## config.mk

```make
export PLATFORM = ihp-sg13g2
export DESIGN_NAME = midi_uart_rx
export DESIGN_NICKNAME = d
export VERILOG_FILES = /design/src/rtl/midi_uart_rx.sv
export SDC_FILE = /design/constraint.sdc
export NUM_CORES = 1
export LEC_CHECK = 0
export BUFFER_PORTS_ARGS = -buffer_cell sg13g2_buf_2
export CAP_MARGIN = 20
export CORE_MARGIN = 20
export CORE_UTILIZATION = 40
export DETAILED_ROUTE_END_ITERATION = 7
export PLACE_DENSITY = 0.61
export SLEW_MARGIN = 20
export SYNTH_ARGS = -nofsm -noshare
export SYNTH_HDL_FRONTEND = slang
export SYNTH_SLANG_ARGS = --single-unit
```

## constraint.sdc

```tcl
create_clock -name clk -period 3.56 [get_ports clk]
set_input_delay 0.89 -clock clk [delete_from_list [all_inputs] [get_ports clk]]
set_output_delay 0.89 -clock clk [all_outputs]
set_load 0.05 [all_outputs]
```

## src/rtl/midi_uart_rx.sv

```systemverilog
// MIDI serial receiver: 8N1, LSB first, mid-bit sampling.
// Re-arms only after a full idle period, so mid-byte starts are ignored.
module midi_uart_rx #(
  parameter int CLKS_PER_BIT  = 384,
  parameter int IDLE_ARM_BITS = 1
) (
  input  logic       clk,
  input  logic       rst,
  input  logic       rx,
  output logic [7:0] data,
  output logic       data_valid,
  output logic       frame_err,
  output logic       busy
);

  localparam int CW = $clog2(CLKS_PER_BIT);
  localparam logic [CW-1:0] BIT_END  = CW'(CLKS_PER_BIT - 1);
  localparam logic [CW-1:0] HALF_END = CW'(CLKS_PER_BIT / 2 - 1);
  localparam logic [3:0]    ARM_END  = 4'(IDLE_ARM_BITS - 1);

  typedef enum logic [2:0] {
    ARM, IDLE, START, DATA, STOP, WAIT_HIGH
  } state_t;

  state_t        state;
  state_t        state_n;
  logic [CW-1:0] cnt;
  logic [3:0]    bits;
  logic [7:0]    shreg;
  logic          tick_half;
  logic          tick_bit;
  logic          dv_n;
  logic          fe_n;
  logic          busy_n;

  assign tick_half = (cnt == HALF_END);
  assign tick_bit  = (cnt == BIT_END);

  // State register
  always_ff @(posedge clk or negedge rst) begin
    if (!rst) state <= ARM;
    else      state <= state_n;
  end

  // Next-state decode
  always_comb begin
    state_n = state;
    unique case (state)
      ARM: begin
        if (rx && tick_bit && bits == ARM_END)
          state_n = IDLE;
      end
      IDLE: begin
        if (!rx) state_n = START;
      end
      START: begin
        if (tick_half) state_n = rx ? IDLE : DATA;
      end
      DATA: begin
        if (tick_bit && bits == 4'd7)
          state_n = STOP;
      end
      STOP: begin
        if (tick_bit) state_n = rx ? IDLE : WAIT_HIGH;
      end
      WAIT_HIGH: begin
        if (rx) state_n = ARM;
      end
      default: state_n = ARM;
    endcase
  end

  // Next values of the registered outputs
  always_comb begin
    dv_n   = (state == STOP) && tick_bit && rx;
    fe_n   = (state == STOP) && tick_bit && !rx;
    busy_n = (state_n == START) || (state_n == DATA)
          || (state_n == STOP);
  end

  // Bit-time counter, bit counter and shift register
  always_ff @(posedge clk or negedge rst) begin
    if (!rst) begin
      cnt   <= '0;
      bits  <= '0;
      shreg <= '0;
    end else begin
      unique case (state)
        ARM: begin
          if (!rx) begin
            cnt  <= '0;
            bits <= '0;
          end else if (tick_bit) begin
            cnt  <= '0;
            bits <= bits + 4'd1;
          end else begin
            cnt <= cnt + 1'b1;
          end
        end
        START: begin
          if (tick_half) cnt <= '0;
          else           cnt <= cnt + 1'b1;
        end
        DATA: begin
          if (tick_bit) begin
            cnt   <= '0;
            bits  <= bits + 4'd1;
            shreg <= {rx, shreg[7:1]};
          end else begin
            cnt <= cnt + 1'b1;
          end
        end
        STOP: begin
          if (tick_bit) cnt <= '0;
          else          cnt <= cnt + 1'b1;
        end
        default: begin
          cnt  <= '0;
          bits <= '0;
        end
      endcase
    end
  end

  // Registered outputs
  always_ff @(posedge clk or negedge rst) begin
    if (!rst) begin
      data       <= 8'h00;
      data_valid <= 1'b0;
      frame_err  <= 1'b0;
      busy       <= 1'b0;
    end else begin
      data_valid <= dv_n;
      frame_err  <= fe_n;
      busy       <= busy_n;
      if (dv_n) data <= shreg;
    end
  end

endmodule

```

Word level (Yosys, flattened, before mapping). Cells that the tools add are included.

Eq/ne operators: 11. $add $sub $neg: 2. Multiplexer cells: 16. Reductions and logical operators: 14.

Operator list (count): $mux 9 (3); $pmux 9 s3 (1); $mux 3 (7); $pmux 3 s6 (1); $eq 3x2->1 const B (4); $pmux 4 s3 (1); $add 9x1->9 const B (1); $eq 3x3->1 const B (3); $eq 9x8->1 const B (1); $eq 9x9->1 const B (1); $mux 4 (2); $logic_and 1x1->1 (6); $add 4x1->4 const B (1); $eq 4x3->1 const B (1); $logic_not 4->1 (1); $reduce_or 2->1 (2); $eq 3x1->1 const B (1); $logic_not 3->1 (1); $logic_or 1x1->1 (2); $mux 2 (1); $reduce_and 2->1 (1); $logic_not 1->1 (1).

Word-level logic and storage cells: 51. Bits of input ports: 3. Flip-flop bits (word level): 35.

Depth between registers and ports, before layout. Gate-level depths: netlist of run 1.

Word-level depth: 8. Mapped depth: 7. Gate-level depth less buffers: 5.

Worst setup path before layout of run 1. Ideal clock, no wire load.

Path kind: input -> register. Start: input port rx. End: register data[0]. Arrival time: 1.391 ns. Path buffers: 1. Cell stages on the path: 5. Data required time: 3.439 ns. Setup slack: 2.048 ns. Cells stage by stage: inv_1 > nor2_1 > nand4_1 > buf_4 > mux2_1.

Word-level cells in the longest chain between the ends: 1.

Ends and longest elaborated chain: from (decl) (RTL line 9) `input logic rx,`; $logic_and 1x1->1 (RTL line 75) `dv_n = (state == STOP) && tick_bit && rx;`; to (signal assigned) (RTL line 136) `if (dv_n) data <= shreg;`; to (decl) (RTL line 10) `output logic [7:0] data,`.

Every way passes these cells. A chain may end at the register's enable or synchronous reset.

==> summary.md, run 1 <==
| Metric | Value |
|---|---|
| Tap Count | `0` |
| FF-to-FF End | `data[2]` |
| Cell row count | `22` |
| Max-fanout violation count | `0` |
| Fin worst setup slack | `1910 ps` |
| Crit Reg-Reg Startpoint | `cnt[3]` |
| Gate Count Post-Synth | `157` |
| DRC viols | `0` |
| Syn nets | `160` |
| Yosys reg bits | `35` |
| Die X | `127 um` |
| Vias post-DR | `1217` |
| Min-delay worst type | `flip-flop to flip-flop` |
| CTS HTree Levels | `3` |
| Core box area | `7220 um2` |
| Max FO, Critical Path | `8` |
| First-pass GRT wire length | `8060 um` |
| Max-slew violation count | `0` |
| Max-Cap Viols | `0` |
| CTS tree | `done` |
| CTS Buf Count | `9` |
| WL/cell | `25.8 um` |
| Clk root buf | `buf_4` |
| Crit Path Class | `input port to async pin` |
| CTS max path bufs | `2` |
| Vias in the first global route | `1258` |
| CP arrival | `1700 ps` |
| Max Clk Rate | `0.606 GHz` |
| GP Congestion | `0.469` |
| Utilization after layout | `45.5%` |
| Worst-Margin Slew | `261 ps` |
| Final hold violations | `0` |
| TritonRoute pass-1 iters | `4` |
| Sequential cell area fraction in the yosys report | `56.2%` |
| Post-route ant nets | `0` |
| Worst hold start | `data[1]` |
| Mapped Avg Cell Area | `19.4 um2` |
| DR vias/cell | `6.54` |
| PostCTS Resize Cnt | `0` |
| Overall routing resource usage | `4.62%` |
| Mapped Area | `3050 um2` |
| Req. time, crit path | `3610 ps` |
| Hold Buf Count CTS | `0` |
| Yosys warns | `1` |
| Share of layout cells above drive strength 1 | `14.0%` |
| Layout Nets | `186` |
| Diode count | `0` |
| Clock Latency Late Sink | `230 ps` |
| RSZ-0062 raised after global routing | `no` |
| Area added between synthesis and finish | `7.55%` |
| Crit end category | `async pin` |
| Period utilization | `46.4%` |
| Hpwl dp | `3580 um` |
| Worst-case hold path end point | `data[1]` |
| Reg2reg setup slack | `2170 ps` |
| DIE AREA | `16200 um2` |
| Worst rel slew slack | `89.6%` |
| Pin count of the biggest net entering global routing | `9` |
| Leak | `260 nW` |
| Clock Skews | `7.18 ps` |
| Post-Route WL | `4790 um` |
| Initial Utilization | `42.3%` |
| Outcome | `finished clean` |
| Total gr overflow | `0` |
| Initial DRC Count | `79` |
| R2R depth | `6` |
| Total negative slack | `0 ps` |
| Die H | `127 um` |
| Yosys cell types | `27` |
| Max IR drop VDD | `0.00250 V` |
| Tmin final | `1650 ps` |
| Io pins | `14` |
| Worst hold path depth | `1` |
| CTS clk-pin slew, worst paths | `40 ps` |
| Power Dens Cells | `262 nW/um2` |
| # setup viols final | `0` |
| Setup Fix Bufs, Post-CTS | `0` |
| Clock sink count | `35` |
| Pre-CTS WS | `1650 ps` |
| IO buf count | `13` |
| Crit path launch type | `input port` |
| Fillers | `424` |
| Initial antenna violation count | `0` |
## flip-flops by register name (all words and copies together), names as in the netlist
register / cells
cnt: 9
state: 3
frame_err: 1
data_valid: 1
data: 8
shreg: 8
busy: 1
bits: 4
## worst max-delay path, stage by stage
cell,delay (ps)
buf_2,110
buf_1,200
buf_1,240
buf_1,250
## synth_stat cells
| cell type | n | area [um2] |
|---|---|---|
| and2_1 | 2 | 18.1 |
| or4_2 | 1 | 16.3 |
| or3_2 | 1 | 14.5 |
| xnor2_1 | 7 | 102 |
| inv_1 | 7 | 38.1 |
| nor4_1 | 5 | 54.4 |
| buf_1 | 1 | 7.26 |
| mux2_1 | 16 | 290 |
| nand3b_1 | 1 | 12.7 |
| nor2_2 | 2 | 21.8 |
| buf_8 | 1 | 23.6 |
| nand2_1 | 6 | 43.5 |
| nor2b_1 | 3 | 27.2 |
| o21ai_1 | 5 | 45.4 |
| a221oi_1 | 3 | 43.5 |
| nand3_1 | 3 | 27.2 |
| nand4_1 | 3 | 32.7 |
| a22oi_1 | 2 | 21.7 |
| nor3_1 | 7 | 63.5 |
| nor2_1 | 20 | 145 |
| nand2b_1 | 5 | 45.4 |
| dfrbpq_1 | 35 | 1710 |
| or2_1 | 4 | 36.3 |
| xor2_1 | 3 | 43.5 |
| a21oi_1 | 7 | 63.5 |
| or4_1 | 1 | 14.5 |
| buf_4 | 6 | 87.1 |
## area by class of cell
| class | instances | area [um2] | share of cell area, % |
|---|---|---|---|
| Timing Repair Buffer | 23 | 191 | 5.80 |
| Inverter | 7 | 38.1 | 1.16 |
| Clock inverter | 5 | 27.2 | 0.829 |
| Sequential cell | 35 | 1710 | 52.2 |
| Multi-Input combinational cell | 107 | 1180 | 36.0 |
| Clock buffer | 9 | 131 | 3.98 |
## worst max-delay path by stage
stage,start,endpoint,slack (ps)
global route,rst,data[7],1840
global placement,rst,state[2],1700
detailed placement,rst,state[0],1650
finish,rst,data_valid,1910
floorplan,rx,data[0],2050
CTS,rst,state[0],1880
## through the flow
stage | area [um2] | cells | hold WS [ps] | power [mW]
after detailed placement | 3130 | 172 | 309 | 0.676
after global routing | 3280 | 186 | 326 | 0.894
after global placement | 3130 | 172 | 309 | 0.671
after CTS | 3280 | 186 | 322 | 0.866
after floorplan | 3050 | 157 | 298 | 0.659
final | 3280 | 186 | 319 | 0.860
## cells by family after synthesis
| kind of cell | Yosys count | share of synthesized area [%] |
|---|---|---|
| compound gates | 17 | 5.70 |
| xor+xnor | 10 | 4.75 |
| simple gates | 64 | 18.8 |
| buf+inv | 15 | 5.11 |
| mux | 16 | 9.51 |
| flops | 35 | 56.2 |
## report_power, final
group,switching [mW],internal [mW]
Clock,0.0934,0.0967
Combinational,0.0383,0.0307
Sequential,0.0225,0.578
Total,0.154,0.705
## cells in the final DEF (no fill, tap or decap)
cell type / count
buf_1: 10
buf_2: 13
nor2b_1: 3
buf_4: 9
dfrbpq_1: 35
nor3_1: 7
nand3_1: 3
or4_1: 1
nand2_1: 6
a22oi_1: 2
inv_1: 12
nor2_2: 2
mux2_1: 16
or4_2: 1
nand2b_1: 5
or2_1: 4
xnor2_1: 7
or3_2: 1
nor4_1: 5
a221oi_1: 3
xor2_1: 3
and2_1: 2
nand3b_1: 1
nand4_1: 3
o21ai_1: 5
a21oi_1: 7
nor2_1: 20
## routing by layer
layer	share of wire [%]	vias up	track usage, %	wire length, um
Metal1	-	622	-	-
Metal2	54	551	12.6	2580
Metal3	41	44	6.40	1960
Metal4	5.2	0	0.294	251
Metal5	0	-	0	0
Power figures use the tool's default switching activity.
==> run 2: changes to the inputs <==
PLACE_DENSITY = 0.63   (was 0.61)
clock period = 1.4 ns   (was 3.56 ns; I/O delays follow)
==> run 2 against run 1 <==
Final area rose by 0.94%. Global-route usage decreased by 0.095 points. Clock skew decreased by 3.5 ps. Count of clock-buffer cells in the layout unchanged.
==> summary.md, run 2 (synthesis results as in run 1) <==
| Metric | Value |
|---|---|
| Outcome | `finished clean` |
| TritonRoute pass-1 iters | `4 (unchanged)` |
| DRC viols | `0 (unchanged)` |
| Power Dens Cells | `658 nW/um2 (+150%)` |
| Clk root buf | `buf_4` |
| Delay of the slowest critical-path stage | `260 ps (about the same)` |
| Share of layout cells above drive strength 1 | `14.2% (+0.23 points)` |
| Crit Path Class | `flip-flop to flip-flop` |
| CP cell instances | `nand3_1 -> buf_1 -> or3_2 -> nor2_2 -> mux2_1` |
| Leak | `256 nW (-1.8%)` |
| GR Metal3 Demand/Resource | `7.24% (+0.84 points)` |
| Die H | `127 um (unchanged)` |
| Tmin final | `1270 ps` |
| Setup Fix Bufs, Post-CTS | `0 (unchanged)` |
| # setup viols final | `0 (unchanged)` |
| IO buf count | `13 (unchanged)` |
| Most Crowded Layer GR | `Metal2` |
| CP arrival | `1380 ps (-320 ps)` |
| Most frequent cells in the layout | `dfrbpq_1 (35), nor2_1 (20), mux2_1 (16), buf_2 (14), buf_1 (13)` |
| Total gr overflow | `0 (unchanged)` |
| Most common cell after layout, fill and taps aside | `dfrbpq_1` |
| Max IR drop VDD | `0.00332 V (+33%)` |
| Crit path launch type | `flip-flop` |
| Fillers | `433 (+2.1%)` |
| First-pass GRT wire length | `7850 um (-2.7%)` |
| Pin count of the biggest net entering global routing | `9 (unchanged)` |
| Die X | `127 um (unchanged)` |
| Initial Utilization | `42.3% (unchanged)` |
| Reg with most FFs | `cnt` |
| CTS Buf Count | `9 (unchanged)` |
| Post-DP Area | `3160 um2 (+0.99%)` |
| Tap Count | `0 (unchanged)` |
| Placed Cells | `176 (+2.3%)` |
| Hold Buf Count CTS | `0 (unchanged)` |
| Crit end category | `flip-flop` |
| Total negative slack | `0 ps (unchanged)` |
| Max-fanout violation count | `0 (unchanged)` |
| Req. time, crit path | `1510 ps (-2100 ps)` |
| Period utilization | `90.7%` |
| Clock Skews | `3.66 ps (-3.52 ps)` |
| Post-route cell area | `3310 um2 (+0.94%)` |
| Final hold violations | `0 (unchanged)` |
| Slowest-stage cell, CP | `or3_2` |
| CTS clk-pin slew, worst paths | `40 ps (about the same)` |
| Diode count | `0 (unchanged)` |
| Vias post-DR | `1199 (-1.5%)` |
| GRT Metal2 Usage | `11.1% (-1.5 points)` |
| Io pins | `14 (unchanged)` |
| Fin worst setup slack | `130 ps (-1780 ps)` |
| WHS | `316 ps (-3.27 ps)` |
| WL/cell | `24.6 um (-4.6%)` |
| Layout Nets | `190 (+2.2%)` |
| CTS HTree Levels | `3 (unchanged)` |
| Largest register FFs | `9 (unchanged)` |
| Max-slew violation count | `0 (unchanged)` |
| Max Clk Rate | `0.787 GHz` |
| GP Congestion | `0.463 (-1.2%)` |
| Delay-heaviest family, CP | `simple AND/OR/NAND/NOR gates` |
| Min-delay worst type | `flip-flop to flip-flop` |
| DIE AREA | `16200 um2 (unchanged)` |
| Worst rel slew slack | `90.6% (+1.0 points)` |
| Max FO, Critical Path | `8 (unchanged)` |
| Pre-CTS WS | `116 ps (-1530 ps)` |
| CTS tree | `done` |
| Core box area | `7220 um2 (unchanged)` |
| Clock sink count | `35 (unchanged)` |
| Overall routing resource usage | `4.52% (-0.095 points)` |
| Worst-Margin Slew | `235 ps (-26.0 ps)` |
| Initial antenna violation count | `0 (unchanged)` |
| Buffers and inverters on the worst path | `1 (-3)` |
| Grt Metal4 use | `0.235% (-0.059 points)` |
| PostCTS Resize Cnt | `0 (unchanged)` |
| Top Registers | `cnt x9, data x8, shreg x8` |
| CTS max path bufs | `2 (unchanged)` |
| Post-Route WL | `4670 um (-2.5%)` |
| DR vias/cell | `6.31 (-3.6%)` |
| Vias in the first global route | `1276 (+1.4%)` |
| Cell row count | `22 (unchanged)` |
| Max-Cap Viols | `0 (unchanged)` |
| Initial DRC Count | `105 (+33%)` |
| Hpwl dp | `3520 um (-1.8%)` |
| Clock Latency Late Sink | `230 ps (about the same)` |
| Final Non-Filler Cells | `190 (+2.2%)` |
| RSZ-0062 raised after global routing | `no` |
| Area added between synthesis and finish | `8.56%` |
| Post-route ant nets | `0 (unchanged)` |
==> run 2: metrics by stage <==
stage / util [%] / power (mW)
after floorplan: - / 1.68
after detailed placement: 43.7 / 1.72
after CTS: 45.9 / 2.20
after global routing: 45.9 / 2.27
final: 45.9 / 2.18
after global placement: 43.7 / 1.71
==> run 2: worst reg2reg max path, stage by stage (launching register included) <==
cell      delay, ps
dfrbpq_1        210
nand3_1         110
buf_1           120
or3_2           260
nor2_2          220
mux2_1          220
==> run 2: layout make-up <==
class,instances,area [um2],share of cell area (%)
inverter,7,38.1,1.15
multi-input combinational,107,1180,35.7
sequential,35,1710,51.7
clock inverter,5,27.2,0.821
clock buffer,9,131,3.94
timing repair buffer,27,221,6.68
==> run 2: per-layer routing <==
layer	wire (um)	vias up	part of all wire, %
Metal5	0	-	0
Metal4	142	0	3.0
Metal3	2080	29	44
Metal2	2450	538	52
Metal1	-	632	-
==> run 2: worst paths after layout <==
path | from | end | slack, ps | cells after the start
max | cnt[3] | shreg[4] | 130 | 5
min | data[5] | data[5] | 320 | 1
max reg2reg | cnt[3] | shreg[4] | 130 | 5
min reg2reg | data[5] | data[5] | 320 | 1
max in group asynchronous | rst | state[2] | 680 | 3
min in group asynchronous | rst | shreg[0] | 330 | 1
==> run 2: power breakdown <==
group / switching [mW] / total [mW] / internal, mW
clock network: 0.231 / 0.477 / 0.246
registers: 0.0564 / 1.53 / 1.47
logic: 0.0954 / 0.178 / 0.0822
==> run 3: changes to the inputs <==
BUFFER_PORTS_ARGS = -buffer_cell sg13g2_buf_1   (was -buffer_cell sg13g2_buf_2)
==> run 3 against run 2 <==
First-iteration DRC count down 52%. Combinational power barely moved. Non-clock buffer count is 3 higher. Final area hardly changed. Power is 0.13% lower. Final cell count grew 1.6%. Core utilization is essentially flat. Sequential share of layout area is essentially flat. Largest power group unchanged.
==> summary.md, run 3 (synthesis results as in run 1) <==
| Metric | Value |
|---|---|
| Outcome | `finished clean` |
| Max-Cap Viols | `0 (unchanged)` |
| Die H | `127 um (unchanged)` |
| Power Dens Cells | `657 nW/um2 (about the same)` |
| Tmin final | `1270 ps (+2.29 ps)` |
| DR vias/cell | `5.96 (-5.5%)` |
| Layout Nets | `193 (+1.6%)` |
| # setup viols final | `0 (unchanged)` |
| Final hold violations | `0 (unchanged)` |
| Req. time, crit path | `1500 ps (about the same)` |
| CTS tree | `done` |
| Placed Cells | `179 (+1.7%)` |
| Hold Buf Count CTS | `0 (unchanged)` |
| Period utilization | `90.9% (+0.16 points)` |
| Pre-CTS WS | `94.9 ps (-20.7 ps)` |
| Diode count | `0 (unchanged)` |
| Crit Path Class | `flip-flop to flip-flop` |
| Metal2 wire length | `2260 um (-7.6%)` |
| Metal3 WL | `1920 um (-7.5%)` |
| CTS Buf Count | `9 (unchanged)` |
| Largest register FFs | `9 (unchanged)` |
| PostCTS Resize Cnt | `0 (unchanged)` |
| WHS | `315 ps (-0.464 ps)` |
| Clk root buf | `buf_4` |
| TritonRoute pass-1 iters | `4 (unchanged)` |
| Initial DRC Count | `50 (-52%)` |
| Initial antenna violation count | `0 (unchanged)` |
| Most common cell after layout, fill and taps aside | `dfrbpq_1` |
| CTS max path bufs | `2 (unchanged)` |
| Metal4 WL post-DR | `94 um (-34%)` |
| DIE AREA | `16200 um2 (unchanged)` |
| DRC viols | `0 (unchanged)` |
| Share of layout cells above drive strength 1 | `7.25% (-7.0 points)` |
| Io pins | `14 (unchanged)` |
| Fin worst setup slack | `128 ps (-2.29 ps)` |
| Post-Route WL | `4280 um (-8.3%)` |
| IO buf count | `13 (unchanged)` |
| Final Non-Filler Cells | `193 (+1.6%)` |
| Leak | `259 nW (+1.1%)` |
| GP Congestion | `0.463 (about the same)` |
| Total gr overflow | `0 (unchanged)` |
| CP arrival | `1370 ps (about the same)` |
| Worst-Margin Slew | `233 ps (-1.72 ps)` |
| Clock Latency Late Sink | `220 ps (about the same)` |
| Most frequent cells in the layout | `dfrbpq_1 (35), buf_1 (29), nor2_1 (20), mux2_1 (16), inv_1 (12)` |
| Min-delay worst type | `flip-flop to flip-flop` |
| Die X | `127 um (unchanged)` |
| Cell row count | `22 (unchanged)` |
| Area added between synthesis and finish | `8.50% (about the same)` |
| Total negative slack | `0 ps (unchanged)` |
| Worst rel slew slack | `90.7% (about the same)` |
| Core box area | `7220 um2 (unchanged)` |
| Initial Utilization | `42.3% (unchanged)` |
| CTS clk-pin slew, worst paths | `40 ps (about the same)` |
| Vias in the first global route | `1232 (-3.4%)` |
| RSZ-0062 raised after global routing | `no` |
| First-pass GRT wire length | `7330 um (-6.6%)` |
| CTS HTree Levels | `3 (unchanged)` |
| Top Registers | `cnt x9, data x8, shreg x8` |
| Clock sink count | `35 (unchanged)` |
| WL/cell | `22.2 um (-9.8%)` |
| Vias post-DR | `1151 (-4.0%)` |
| Crit end category | `flip-flop` |
| Hpwl dp | `3280 um (-6.8%)` |
| Max Clk Rate | `0.786 GHz (-0.18%)` |
| Clock Skews | `8.55 ps (+4.89 ps)` |
| Pin count of the biggest net entering global routing | `9 (unchanged)` |
| Tap Count | `0 (unchanged)` |
| Setup Fix Bufs, Post-CTS | `0 (unchanged)` |
| Overall routing resource usage | `4.18% (-0.34 points)` |
| Top sig layer | `Metal4` |
| Max-fanout violation count | `0 (unchanged)` |
| Reg with most FFs | `cnt` |
| Max-slew violation count | `0 (unchanged)` |
| Crit path launch type | `flip-flop` |
| Post-route ant nets | `0 (unchanged)` |
| Max IR drop VDD | `0.00464 V (+40%)` |
| Overall power | `2.18 mW (-0.13%)` |
| Max FO, Critical Path | `8 (unchanged)` |
-- run 3: cell types whose count changed in the layout (fill, tap and decap cells not counted), sizes merged --
cell	change
buf	+3
-- run 3: worst max-delay path: stages (launching register included) --
cell,delay (ps)
dfrbpq_1,240
nand3_1,150
or2_1,150
nor2_2,60
nand4_1,170
buf_1,210
mux2_1,170
-- run 3: power breakdown --
| part | internal, mW | total, mW | switching (mW) |
|---|---|---|---|
| clock network | 0.246 | 0.476 | 0.230 |
| registers | 1.47 | 1.52 | 0.0535 |
| logic | 0.0825 | 0.179 | 0.0961 |
-- run 3: area by class of cell --
cell class	count	area, um2
Fill cell	420	3910
Sequential cell	35	1710
Multi-Input combinational cell	107	1180
Timing Repair Buffer	30	220
Clock buffer	9	131
Inverter	7	38.1
Clock inverter	5	27.2
-- run 3: metal layers --
metal	up-vias	GRT usage, %
Metal1	637	-
Metal2	500	10.8
Metal3	14	6.42
Metal5	-	0
Metal4	0	0.0589
-- run 3: worst paths after layout --
path / from / to / slack, ps / depth (start not counted)
max: cnt[0] / data[4] / 130 / 6
min: data[7] / data[7] / 320 / 1
max reg2reg: cnt[0] / data[4] / 130 / 6
min reg2reg: data[7] / data[7] / 320 / 1
max in group asynchronous: rst / data[1] / 700 / 2
min in group asynchronous: rst / bits[3] / 510 / 2
-- run 3: per-stage QoR --
step                instance area (um2)  utilization [%]
global route                       3310             45.9
detailed placement                 3160             43.7
CTS                                3310             45.9
floorplan                          3050                -
finish                             3310             45.9
global placement                   3160             43.7
